`src/rtl/window_min_select.sv`:
```
// -----------------------------------------------------------------------------
// window_min_select
//   Consumer on the read side of the clk1->clk2 async FIFO (first-word
//   fall-through). Pops {account, A, T} records, forms prod = A*T and, over a
//   sliding window of WIN consecutive records, reports the account with the
//   minimum product. One result per record from the WIN-th record of a frame
//   onward; the window is rebuilt from scratch after every TOTAL records.
//
//   Optional feature: define WMS_MIN_PROD_OUT_EN to add out_prod, the winning
//   product, updated with the same timing as out_account.
//
// Ports
//   clk          clk2-domain clock
//   rst_n        asynchronous active-low reset
//   rempty       FIFO empty; rdata valid whenever rempty=0
//   rdata        {account, A, T}, DSIZE bits each
//   rinc         FIFO pop strobe (rst_n & ~rempty)
//   out_valid    one-cycle pulse per result
//   out_account  account holding the window minimum, held between pulses
//   out_prod     winning product (only with WMS_MIN_PROD_OUT_EN)
// -----------------------------------------------------------------------------
module window_min_select #(
    parameter int DSIZE = 8,
    parameter int WIN   = 5,
    parameter int TOTAL = 4000
) (
    input  logic               clk,
    input  logic               rst_n,
    input  logic               rempty,
    input  logic [3*DSIZE-1:0] rdata,
    output logic               rinc,
    output logic               out_valid,
    output logic [DSIZE-1:0]   out_account
`ifdef WMS_MIN_PROD_OUT_EN
    ,
    output logic [2*DSIZE-1:0] out_prod
`endif
);

    localparam int PW = 2 * DSIZE;
    localparam int CW = (TOTAL > 1) ? $clog2(TOTAL) : 1;
    localparam int FW = $clog2(WIN);

    typedef struct packed {
        logic [DSIZE-1:0] acct;
        logic [PW-1:0]    prod;
    } ent_t;

    logic [DSIZE-1:0] rd_acct, rd_a, rd_t;
    logic [PW-1:0]    prod_in;

    logic             s1_vld;
    logic             s1_last;    // S1 holds the final record of its frame
    ent_t             s1;
    ent_t [WIN-2:0]   win_q;      // index 0 = oldest held entry
    logic [FW-1:0]    fill;       // records shifted into the window this frame
    logic [CW-1:0]    frame_cnt;
    ent_t             best;

    assign rd_acct = rdata[3*DSIZE-1:2*DSIZE];
    assign rd_a    = rdata[2*DSIZE-1:DSIZE];
    assign rd_t    = rdata[DSIZE-1:0];
    assign prod_in = PW'(rd_a) * PW'(rd_t);

    // No backpressure: pop whenever data is present and we are out of reset.
    assign rinc = rst_n & ~rempty;

    // Oldest->newest scan with <=, so the newest of equal products wins.
    // The incoming S1 entry is the newest candidate.
    always_comb begin
        best = win_q[0];
        for (int i = 1; i < WIN - 1; i++) begin
            if (win_q[i].prod <= best.prod) best = win_q[i];
        end
        if (s1.prod <= best.prod) best = s1;
    end

    // Frame counter over pops.
    always_ff @(posedge clk or negedge rst_n) begin
        if (!rst_n) begin
            frame_cnt <= '0;
        end else if (rinc) begin
            frame_cnt <= (frame_cnt == CW'(TOTAL - 1)) ? '0 : frame_cnt + 1'b1;
        end
    end

    // S1: register the popped record and its product.
    always_ff @(posedge clk or negedge rst_n) begin
        if (!rst_n) begin
            s1_vld  <= 1'b0;
            s1_last <= 1'b0;
            s1      <= '0;
        end else begin
            s1_vld <= rinc;
            if (rinc) begin
                s1.acct <= rd_acct;
                s1.prod <= prod_in;
                s1_last <= (frame_cnt == CW'(TOTAL - 1));
            end
        end
    end

    // S2: select, shift window, report once the window is full.
    always_ff @(posedge clk or negedge rst_n) begin
        if (!rst_n) begin
            win_q       <= '0;
            fill        <= '0;
            out_valid   <= 1'b0;
            out_account <= '0;
`ifdef WMS_MIN_PROD_OUT_EN
            out_prod    <= '0;
`endif
        end else begin
            out_valid <= 1'b0;
            if (s1_vld) begin
                for (int i = 0; i < WIN - 2; i++) win_q[i] <= win_q[i + 1];
                win_q[WIN-2] <= s1;
                if (fill == FW'(WIN - 1)) begin
                    out_valid   <= 1'b1;
                    out_account <= best.acct;
`ifdef WMS_MIN_PROD_OUT_EN
                    out_prod    <= best.prod;
`endif
                end else begin
                    fill <= fill + 1'b1;
                end
                // Last record of the frame still reports, but the next frame
                // starts with an empty window.
                if (s1_last) fill <= '0;
            end
        end
    end

endmodule

```
`config.mk`:
```
export PLATFORM = ihp-sg13g2
export DESIGN_NAME = window_min_select
export DESIGN_NICKNAME = d
export VERILOG_FILES = /design/src/rtl/window_min_select.sv
export SDC_FILE = /design/constraint.sdc
export NUM_CORES = 1
export LEC_CHECK = 0
export ABC_AREA = 1
export BUFFER_PORTS_ARGS = -buffer_cell sg13g2_buf_2
export CAP_MARGIN = 20
export CORE_MARGIN = 24
export CORE_UTILIZATION = 40
export CTS_BUF_LIST = sg13g2_buf_4 sg13g2_buf_8
export CTS_CLUSTER_SIZE = 5
export DETAILED_ROUTE_END_ITERATION = 12
export SLEW_MARGIN = 20
export SYNTH_ARGS = -nofsm -noshare
export SYNTH_HDL_FRONTEND = slang
export SYNTH_SLANG_ARGS = --single-unit
```
`constraint.sdc`:
```
create_clock -name clk -period 5.3 [get_ports clk]
set_input_delay 0.265 -clock clk [delete_from_list [all_inputs] [get_ports clk]]
set_output_delay 0.265 -clock clk [all_outputs]
set_load 0.05 [all_outputs]
```
# Word-level counts from Yosys, hierarchy flattened
# Index checks and enable logic that the tools add are counted.
[word_totals] regBits=146 inputBits=27 output_inout_bits=10 elab_cells=39
[op_classes] add_sub_neg=2 multipliers=1 magnitude_cmp=4 eq_ne=3 muxes=9 n_bitwise=2 n_reduce_logical=2
[ops] op="$mux W24" n=4
[ops] op="$le A16 B16 Y1" n=4
[ops] op="$mul A8 B8 Y16" n=1
[ops] op="$add A12 B1 Y12 const B" n=1
[ops] op="$eq A12 B12 Y1 const B" n=1
[ops] op="$mux W12" n=1
[ops] op="$mux W3" n=2
[ops] op="$reduce_and A2 Y1" n=2
[ops] op="$add A3 B1 Y3 const B" n=1
[ops] op="$eq A3 B3 Y1 const B" n=1
[ops] op="$mux W1" n=2
[ops] op="$ne A2 B2 Y1 const B" n=1
[ops] op="$and A1 B1 Y1" n=1
[ops] op="$not A1 Y1" n=1

# Depth between registers and ports, before layout
# Gate-level depths: netlist of the first run.
[depth] word_depth=8 mapped_depth=53

# Least setup slack after synthesis of the first run
# OpenSTA, ideal clock, no wires.
[synth_path] path_type="flip-flop to flip-flop" from="register win_q[30] in the netlist's numbering" to="register out_account[0]" setup_ps=120 arrival_time_ps=3388 t_required_ps=5180 setup_slack_ps=1792 path_stages_with_launch=45 path_cell_list="dfrbpq_1 buf_8 xnor2_1 nand2_1 nor3_1 nor2_1 nand2_1 nand2_1 nand2_2 nand2_2 buf_8 buf_16 buf_8 o21ai_1 nand2_2 a21oi_1 inv_1 nand3_1 [9 not listed] nor2_2 nand3b_1 nand3_1 buf_8 nand2_2 buf_8 buf_8 o21ai_1 nand2_2 a21oi_2 inv_1 nand3_1 nand3_1 buf_8 nand2_2 nand2_1 nand3_1 nand2_1"
[synth_between] elab_chain_len=8
[synth_rtl] element="start, declared" line_no="55" text="ent_t [WIN-2:0] win_q;"
[synth_rtl] element="start signal, assigned" line_no="106" text="win_q <= '0;"
[synth_rtl] element="start signal, assigned by index" line_no="117" text="win_q[WIN-2] <= s1;"
[synth_rtl] element="$le A16 B16 Y1" line_no="73" text="if (win_q[i].prod <= best.prod) best = win_q[i];"
[synth_rtl] element="$mux W24 (*)" line_no="73"
[synth_rtl] element="$le A16 B16 Y1" line_no="73"
[synth_rtl] element="$mux W24 (*)" line_no="73"
[synth_rtl] element="$le A16 B16 Y1" line_no="73"
[synth_rtl] element="$mux W24 (*)" line_no="73"
[synth_rtl] element="$le A16 B16 Y1" line_no="75" text="if (s1.prod <= best.prod) best = s1;"
[synth_rtl] element="$mux W24 (*)" line_no="75"
[synth_rtl] element="end signal, assigned" line_no="120" text="out_account <= best.acct;"
[synth_rtl] element="end, declared" line_no="33" text="output logic [DSIZE-1:0] out_account"
# Every way passes the cells marked *; elsewhere a longest branch is shown, timed or not.
# A chain may end at the register's enable or synchronous reset.

# Worst setup path in the final report of the first run
[layout_path] from="register win_q[37] in the netlist's numbering" to="register out_account[7]"
# The elaborated chain is that of the path after synthesis.

==> flow_summary_export.csv, run 1 <==
group,metric,value,unit
critical_path,crit_path_max_incr_delay,0.20,ns
final_layout,postLayoutCoreUtil,0.437,
power,switchingPower,1.80,mW
power,p_total,5.13,mW
cts,cts_tree,"done",
detailed_routing,drt-metal2-wl,17000,um
logic_synthesis,syn_area_per_cell,12.6,um^2
detailed_routing,routed_wl,32000,um
final_layout,nNetsFinal,1656,
critical_path,crit_start,"win_q[37]",
floorplanning,initial_core_util,0.406,
global_route,grt-ovfl-total,0,
final_layout,n_antenna_cell,0,
cts,root_buffer,"buf_8",
critical_path,crit_fanout,8,
power,ir_drop,10.3,mV
floorplanning,die_area,71000,um^2
detailed_routing,vias_per_cell,5.62,
final_layout,seq_area,7150,um^2
timing,period_minus_slack,4.76,ns
final_layout,n_fill_cell,2955,
power,p_per_area,250,nW/um^2
logic_synthesis,ys_seq_area_frac,0.374,
placement,dp_hpwl,25500,um
critical_path,start_kind,"register",
cts,clock_latency,0.31,ns
logic_synthesis,synth_common_cells,"nand2_1, inv_1, dfrbpq_1",
global_route,grt_max_degree,17,
logic_synthesis,syn_area,19100,um^2
timing,tightest_slew,0.245,ns
logic_synthesis,synth_top_area_share,0.374,
detailed_routing,drt_first_pass_iters,4,
logic_synthesis,ys_ff_latch,146,
critical_path,arrival,4.95,ns
status,status,"finished, violations left",
floorplanning,dieWidth,267,um
logic_synthesis,synth.most_common_cell,"nand2_1",
global_route,grt_antenna_before_repair,0,
timing,hold_slack,0.128,ns
global_route,grt_pass1_wl,53100,um
placement,post-place-ws,0.372,ns
detailed_routing,ant_nets,0,
logic_synthesis,synth_cells,1515,
cts,holdBufCountCts,0,
power,switching_share,0.351,
detailed_routing,drc_errors,0,
global_route,gr-usage-all-layers,0.0597,
final_layout,finalInstanceArea,20600,um^2
placement,portBuffers,36,
detailed_routing,drt_iter0_markers,382,
critical_path,cp.required,5.48,ns
min_path,hold_class,"in2reg",
logic_synthesis,yosys.area.top_type,"dfrbpq_1",
logic_synthesis,ys_types,33,
placement,dpl-instance-area,19200,um^2
cts,ctsLongestPathBuffers,3,
final_layout,multi_input_area,10200,um^2
detailed_routing,wl_metal4,531,um
floorplanning,die_h,267,um
critical_path,endpoint_kind,"register",
floorplanning,num_rows,57,
run,maxCapViolCount,0,
cts,clkSlewWorstSetupHoldPaths,0.03,ns
timing,fin_crit_sh,0.898,
timing,final_hold_viol_count,0,
cts,clock_sinks,146,
power,combPwrFrac,0.410,
timing,max_freq,0.210,GHz
critical_path,crit_type,"reg2reg",
logic_synthesis,synthMuxAreaShare,0.000950,
min_path,hp-start,"rdata[21]",
power,p_leak,1750,nW
power,p_int,3.33,mW
timing,finalWorstSetupSlack,0.539,ns
cts,htree_levels,5,
power,seqPwrFrac,0.385,
timing,fanout_violations,1,
timing,drv_slew,0,
cts,numCtsBuffers,49,
final_layout,drive_gt1_frac,0.0920,
logic_synthesis,synth_xor_area_frac,0.0920,
critical_path,worstReg2RegStart,"win_q[37]",
global_route,first_global_vias,9285,
logic_synthesis,synth-compound-area-share,0.118,
timing,relSlewSlack,0.902,
floorplanning,boundaryPins,37,
power,pwr-share-clk,0.204,
logic_synthesis,synth_nets,1542,
logic_synthesis,synthTopCellsByArea,"dfrbpq_1, nand2_1, o21ai_1, nand3_1, nor2_1",
final_layout,area_growth,7.68,%
timing,setup_viol,0,
logic_synthesis,synth-simple-area-share,0.323,
logic_synthesis,synth_comb_area_leader,"simple AND/OR/NAND/NOR gates",
detailed_routing,wl_metal3,14500,um
logic_synthesis,synth_flop_cell,"dfrbpq_1",
logic_synthesis,yosysWarnings,1,
placement,placed_cells,1567,
timing,finalClockSkew,0.00877,ns
timing,tns,0,ns
critical_path,crit_top_cell,"nand2_1",
floorplanning,nWellTaps,0,
final_layout,stdcell_count,1641,
status,violations,"max-fanout violations",
placement,finalWeightedCongestion,0.472,
critical_path,slowest_stage,"nand3_1",
detailed_routing,num_vias,9216,
detailed_routing,wl_per_cell,19.5,um
floorplanning,core_area,47100,um^2
-- cell type report --
type / count / share of cell area
multi-input cells: 1132 / 0.496
flip-flops and latches: 146 / 0.348
clock buffers: 49 / 0.0562
repair buffers: 135 / 0.0518
inverters: 165 / 0.0443
clock inverters: 14 / 0.00371
-- routing by layer --
layer,GRT usage,vias to the layer above,part of all wire
Metal1,-,5113,-
Metal2,0.142,3982,0.53
Metal3,0.100,119,0.45
Metal4,0.000239,2,0.017
Metal5,0,-,0.00050
-- flip-flops by register name, summed over array words and instances, names as in the netlist --
name,cells
fill,3
s1,24
frame_cnt,12
s1_last,1
out_valid,1
win_q,96
s1_vld,1
out_account,8
-- cells by family after synthesis --
kind of cell              count (synthesis)
AOI/OAI and AO/OA                       243
xor gates and xnor gates                121
buffers and inverters                   237
DFF                                     146
muxes                                     1
and+or+nand+nor                         767
-- power groups by stage --
stage,Clock (mW),Combinational (mW),Sequential [mW]
final,1.05,2.10,1.98
after global routing,1.11,2.39,2.00
after CTS,1.06,2.09,1.98
after detailed placement,0,2.08,1.99
after global placement,0,2.05,1.98
after floorplan,0,1.82,1.98
-- critical path, delay by kind of cell (launching register included) --
kind                   cells  cell delay, ns
AOI/OAI and AO/OA          4            0.31
buffers and inverters      7            1.07
DFF                        1            0.19
and+or+nand+nor           34            3.06
-- worst paths after layout --
check	cells after the start	slack, ns	endpoint
worst min register to register	2	0.28	win_q[87]
min in group asynchronous	2	0.38	frame_cnt[8]
max in group asynchronous	7	3.67	s1[0]
worst max register to register	45	0.54	out_account[7]
worst max-delay path	45	0.54	out_account[7]
worst min-delay path	3	0.13	s1[21]
-- repair_timing --
action | CTS | global route
gates resized for setup | 0 | 1
setup buffers | 0 | 11
endpoints found under the setup margin | 0 | 8
-- placed cells by master (no fill, tap or decap), types with 16 or more instances in the layout --
master	n
buf_2	39
nand2b_1	16
nand2_2	39
nor2_1	127
nand2_1	396
inv_1	174
nor2b_1	28
xor2_1	58
nand3_1	110
o21ai_1	132
buf_1	94
buf_8	49
dfrbpq_1	146
xnor2_1	63
a21oi_1	94
Note: power is estimated with default switching activity, not from simulation.
==> inputs of run 2 (changes only) <==
--- a/config.mk
+++ b/config.mk
@@ -5,9 +5,9 @@
 export SDC_FILE = /design/constraint.sdc
 export NUM_CORES = 1
 export LEC_CHECK = 0
-export ABC_AREA = 1
 export BUFFER_PORTS_ARGS = -buffer_cell sg13g2_buf_2
 export CAP_MARGIN = 20
+export CORE_ASPECT_RATIO = 1.4
 export CORE_MARGIN = 24
 export CORE_UTILIZATION = 40
 export CTS_BUF_LIST = sg13g2_buf_4 sg13g2_buf_8
==> run 2 against run 1 <==
The run still ends with max-fanout violations unresolved; global-route usage up 0.74 points; maximum frequency down 2.5%; largest cell class unchanged; first-iteration DRC count up 85%; final area up 13%; highest routed layer is now Metal4; combinational power up 110%; synthesized cell count up 6.7%; die area up 16%; critical endpoint unchanged; sequential share of layout area down 4.0 points.
==> flow_summary_export.csv, run 2 <==
group,metric,value,unit
status,violations,"max-fanout violations",
floorplanning,nWellTaps,0,
floorplanning,core_area,55500,um^2
final_layout,nNetsFinal,1662,
logic_synthesis,synth_nets,1643,
detailed_routing,drt_first_pass_iters,7,
global_route,grt_pass1_wl,66500,um
logic_synthesis,yosys.area.top_type,"dfrbpq_1",
cts,htree_levels,5,
placement,portBuffers,36,
power,p_per_area,332,nW/um^2
logic_synthesis,synth_common_cells,"nand2_1, o21ai_1, mux2_1",
detailed_routing,ant_nets,0,
logic_synthesis,synthTopCellsByArea,"dfrbpq_1, mux2_1, nand2_1, o21ai_1, xnor2_1",
final_layout,mostFrequentLayoutCells,"nand2_1, o21ai_1, mux2_1, dfrbpq_1, buf_1",
floorplanning,die_area,82300,um^2
timing,setup_viol,0,
timing,max_freq,0.205,GHz
final_layout,reg.largest.list,"win_q x96, s1 x24, frame_cnt x12",
final_layout,area_growth,2.42,%
timing,hold_slack,0.150,ns
critical_path,arrival,5.07,ns
detailed_routing,vias_per_cell,6.57,
final_layout,regMostFlops,"win_q",
status,status,"finished, violations left",
timing,drv_slew,0,
timing,fin_crit_sh,0.922,
global_route,grt_antenna_before_repair,0,
detailed_routing,num_vias,10813,
cts,clock_latency,0.31,ns
critical_path,cp.required,5.49,ns
floorplanning,die_h,330,um
detailed_routing,drt_iter0_markers,707,
final_layout,n_antenna_cell,0,
placement,finalWeightedCongestion,0.488,
critical_path,slowest_stage,"dfrbpq_1",
detailed_routing,drc_errors,0,
logic_synthesis,ys_types,39,
cts,clock_sinks,146,
cts,holdBufCountCts,0,
floorplanning,boundaryPins,37,
detailed_routing,wl_metal4,2200,um
logic_synthesis,synth_top_area_share,0.315,
detailed_routing,routed_wl,42400,um
cts,root_buffer,"buf_8",
global_route,grt_max_degree,17,
timing,final_hold_viol_count,0,
logic_synthesis,ys_seq_area_frac,0.315,
global_route,grt-ovfl-total,0,
detailed_routing,wl_per_cell,25.7,um
critical_path,crit_path_max_incr_delay,0.25,ns
logic_synthesis,yosysWarnings,1,
cts,cts_tree,"done",
final_layout,final_common_cell,"nand2_1",
placement,dp_hpwl,33100,um
final_layout,largest_reg_flops,96,
critical_path,crit_fanout,8,
cts,ctsLongestPathBuffers,3,
critical_path,crit_type,"reg2reg",
logic_synthesis,ys_ff_latch,146,
final_layout,drive_gt1_frac,0.0680,
floorplanning,num_rows,73,
timing,finalClockSkew,0.0102,ns
detailed_routing,wl_metal3,16500,um
critical_path,start_kind,"register",
detailed_routing,drt-metal2-wl,23700,um
timing,period_minus_slack,4.88,ns
cts,numCtsBuffers,49,
power,p_total,7.74,mW
power,p_leak,2130,nW
floorplanning,initial_core_util,0.409,
global_route,first_global_vias,10345,
global_route,gr-usage-all-layers,0.0671,
logic_synthesis,syn_area_per_cell,14.1,um^2
cts,clkSlewWorstSetupHoldPaths,0.03,ns
logic_synthesis,synth_flop_cell,"dfrbpq_1",
logic_synthesis,synth.most_common_cell,"nand2_1",
logic_synthesis,syn_area,22700,um^2
min_path,hold_class,"in2reg",
timing,fanout_violations,1,
timing,relSlewSlack,0.866,
critical_path,endpoint_kind,"register",
logic_synthesis,synth_cells,1616,
power,ir_drop,8.24,mV
floorplanning,dieWidth,249,um
timing,tightest_slew,0.336,ns
run,maxCapViolCount,0,
[run 2: routing by layer]
layer | vias to the layer above | share of wire | global-route usage
Metal5 | - | 0 | 0
Metal4 | 0 | 0.052 | 0.00421
Metal3 | 332 | 0.39 | 0.0925
Metal2 | 4894 | 0.56 | 0.181
Metal1 | 5587 | - | -
[run 2: cell type report]
type / count / area, um^2
clock buffers: 49 / 1160
clock inverters: 14 / 76.2
inverters: 78 / 425
flip-flops and latches: 146 / 7150
repair buffers: 157 / 1230
fillers: 3454 / 32200
multi-input cells: 1203 / 13200
[run 2: per-stage QoR]
stage	utilization	cells	setup TNS (ns)	cell area, um^2	worst slack, ns
3_5_place_dp	0.396	1576	0	22000	0.108
2_1_floorplan	-	1616	0	22700	1.33
6_report	0.419	1647	0	23300	0.415
5_1_grt	0.419	1647	-0.00264	23300	-0.00264
4_1_cts	0.418	1639	0	23200	0.0798
3_3_place_gp	0.396	1576	0	22000	0.236
[run 2: worst paths after layout]
kind / startpoint / endpoint / slack [ns] / depth (start not counted)
max: win_q[7] / out_account[7] / 0.42 / 30
min reg2reg: frame_cnt[4] / frame_cnt[4] / 0.28 / 1
min in group asynchronous: rst_n / out_valid / 0.23 / 1
min: rdata[22] / s1[22] / 0.15 / 2
max in group asynchronous: rst_n / s1[10] / 4.24 / 4
max reg2reg: win_q[7] / out_account[7] / 0.42 / 30
[run 2: worst max-delay path: cells and delay by family (launching register included)]
kind	cells	cell delay, ns
compound gates	11	1.49
xor+xnor	1	0.12
buf+inv	8	1.18
flops	1	0.25
mux	4	0.72
simple gates	6	0.99
[run 2: report_power, final]
group          switching, mW  total (mW)  internal, mW
Clock                  0.370        1.06         0.684
Sequential             0.277        2.26          1.99
Combinational           2.25        4.42          2.17
[run 2: kinds of logic (layout without fill, tap and decap cells)]
logic type / Yosys count / count (layout) / synth area share
AO/OA/AOI/OAI: 313 / 313 / 0.139
XOR/XNOR: 141 / 141 / 0.0901
buffers and inverters: 267 / 298 / 0.103
flip-flops: 146 / 146 / 0.315
multiplexers: 157 / 157 / 0.129
AND/OR/NAND/NOR: 592 / 592 / 0.224
[run 2: what timing repair did]
item                       4_1_cts  5_1_grt
setup endpoints to repair        0        8
setup buffers                    0        8
gates resized for setup          0        2
==> inputs of run 3 (changes only) <==
--- a/config.mk
+++ b/config.mk
@@ -9,11 +9,11 @@
 export CAP_MARGIN = 20
 export CORE_ASPECT_RATIO = 1.4
 export CORE_MARGIN = 24
-export CORE_UTILIZATION = 40
+export CORE_UTILIZATION = 39
 export CTS_BUF_LIST = sg13g2_buf_4 sg13g2_buf_8
 export CTS_CLUSTER_SIZE = 5
 export DETAILED_ROUTE_END_ITERATION = 12
-export SLEW_MARGIN = 20
+export SLEW_MARGIN = 10
 export SYNTH_ARGS = -nofsm -noshare
 export SYNTH_HDL_FRONTEND = slang
 export SYNTH_SLANG_ARGS = --single-unit
==> run 3 against run 2 <==
The flow still finishes with violations (max-fanout violations); cell count is 0.18% lower; largest power group unchanged; sequential power barely moved; flip-flop and latch count stayed put; via count grew 0.56%; worst hold slack got worse by 0.0072 ns; setup slack got worse by 0.060 ns; maximum frequency down 1.2%.
==> flow_summary_export.csv, run 3 (same netlist as run 2, synthesis figures left out) <==
group,metric,value,unit
detailed_routing,wl_metal3,16500,um
final_layout,final_common_cell,"nand2_1",
timing,setup_viol,0,
final_layout,reg.largest.list,"win_q x96, s1 x24, frame_cnt x12",
global_route,grt_antenna_before_repair,0,
cts,ctsLongestPathBuffers,3,
cts,clkSlewWorstSetupHoldPaths,0.03,ns
timing,tns,0,ns
global_route,grt_pass1_wl,67300,um
cts,numCtsBuffers,49,
placement,dpl-instance-area,22000,um^2
floorplanning,num_rows,74,
final_layout,area_growth,2.24,%
power,p_leak,2220,nW
detailed_routing,routed_wl,42500,um
critical_path,crit_path_max_incr_delay,0.27,ns
final_layout,n_antenna_cell,0,
detailed_routing,drc_errors,0,
floorplanning,dieWidth,252,um
cts,htree_levels,5,
timing,relSlewSlack,0.854,
final_layout,n_fill_cell,3566,
timing,drv_slew,0,
cts,clock_sinks,146,
critical_path,worstReg2RegStart,"win_q[7]",
status,violations,"max-fanout violations",
critical_path,rrSetupSlack,0.36,ns
timing,final_hold_viol_count,0,
floorplanning,boundaryPins,37,
global_route,grt-ovfl-total,0,
critical_path,endpoint_kind,"register",
status,status,"finished, violations left",
timing,period_minus_slack,4.94,ns
final_layout,largest_reg_flops,96,
final_layout,drive_gt1_frac,0.0663,
timing,rsz0062_at_grt,"no",
cts,clock_latency,0.31,ns
min_path,hp-start,"rdata[23]",
detailed_routing,drt_iter0_markers,634,
placement,dp_hpwl,33000,um
timing,finalClockSkew,0.00931,ns
global_route,first_global_vias,10443,
critical_path,start_kind,"register",
detailed_routing,drt-metal2-wl,23600,um
cts,root_buffer,"buf_8",
final_layout,regMostFlops,"win_q",
final_layout,finalInstanceArea,23200,um^2
critical_path,path_delay_family,"compound AO/OA/AOI/OAI gates",
critical_path,slowest_stage,"mux4_1",
detailed_routing,num_vias,10874,
detailed_routing,drt_first_pass_iters,5,
critical_path,cp.required,5.49,ns
detailed_routing,wl_per_cell,25.8,um
timing,max_freq,0.202,GHz
min_path,min_path_cells,2,
placement,portBuffers,36,
floorplanning,nWellTaps,0,
critical_path,crit_fanout,8,
detailed_routing,ant_nets,0,
timing,hold_slack,0.143,ns
global_route,gr-usage-all-layers,0.0666,
min_path,hold_class,"in2reg",
timing,fanout_violations,1,
critical_path,crit_type,"reg2reg",
detailed_routing,wl_metal4,2390,um
global_route,grt_max_degree,17,
cts,cts_tree,"done",
run,maxCapViolCount,0,
critical_path,crit_top_cell,"a221oi_1",
floorplanning,initial_core_util,0.399,
timing,tightest_slew,0.365,ns
detailed_routing,topRoutingLayerUsed,"Metal4",
min_path,min_to,"s1[23]",
floorplanning,die_h,334,um
final_layout,postLayoutCoreUtil,0.408,
placement,finalWeightedCongestion,0.466,
cts,holdBufCountCts,0,
final_layout,seq_area,7150,um^2
final_layout,mostFrequentLayoutCells,"nand2_1, o21ai_1, mux2_1, dfrbpq_1, buf_1",
final_layout,multi_input_area,13200,um^2
power,p_per_area,331,nW/um^2
final_layout,nNetsFinal,1659,
critical_path,arrival,5.13,ns
timing,fin_crit_sh,0.933,
critical_path,path_buf_inv,5,
floorplanning,die_area,84100,um^2
critical_path,r2r-end,"out_account[0]",
power,ir_drop,19.7,mV
detailed_routing,vias_per_cell,6.61,
floorplanning,core_area,56900,um^2
critical_path,reg2reg_depth,27,
[run 3: power by group]
part	switching (mW)	internal [mW]
combinational	2.24	2.12
sequential	0.279	1.99
clock	0.373	0.684
[run 3: what timing repair did]
item / in CTS / in global routing
setup buffers: 0 / 2
endpoints found under the setup margin: 0 / 8
resized for setup: 0 / 1
[run 3: layout make-up]
cell class                 count  area share
inverter                      78      0.0183
clock buffer                  49      0.0498
multi-input combinational   1203       0.570
clock inverter                14     0.00328
timing repair buffer         154      0.0512
sequential                   146       0.308
[run 3: worst max-delay path by stage]
| stage | startpoint | endpoint | slack, ns | cells after the start |
|---|---|---|---|---|
| finish | win_q[7] | out_account[0] | 0.36 | 27 |
| global route | win_q[7] | out_account[7] | 0.02 | 27 |
| CTS | win_q[7] | out_account[0] | 0.22 | 27 |
| detailed placement | win_q[7] | out_account[0] | 0.22 | 27 |
| global placement | win_q[7] | out_account[6] | 0.38 | 27 |
| floorplan | win_q[7] | out_account[0] | 1.33 | 33 |
[run 3: metal layers]
metal   up-vias  track usage
Metal1     5570            -
Metal2     4936        0.177
Metal3      368       0.0933
Metal4        0      0.00393
Metal5        -            0
[run 3: metrics by stage]
stage / setup slack, ns / cells / power [mW]
after floorplan: 1.33 / 1616 / 6.27
after global placement: 0.380 / 1579 / 6.52
after detailed placement: 0.218 / 1579 / 6.57
after CTS: 0.219 / 1642 / 7.66
after global routing: 0.0201 / 1644 / 8.16
final: 0.355 / 1644 / 7.68
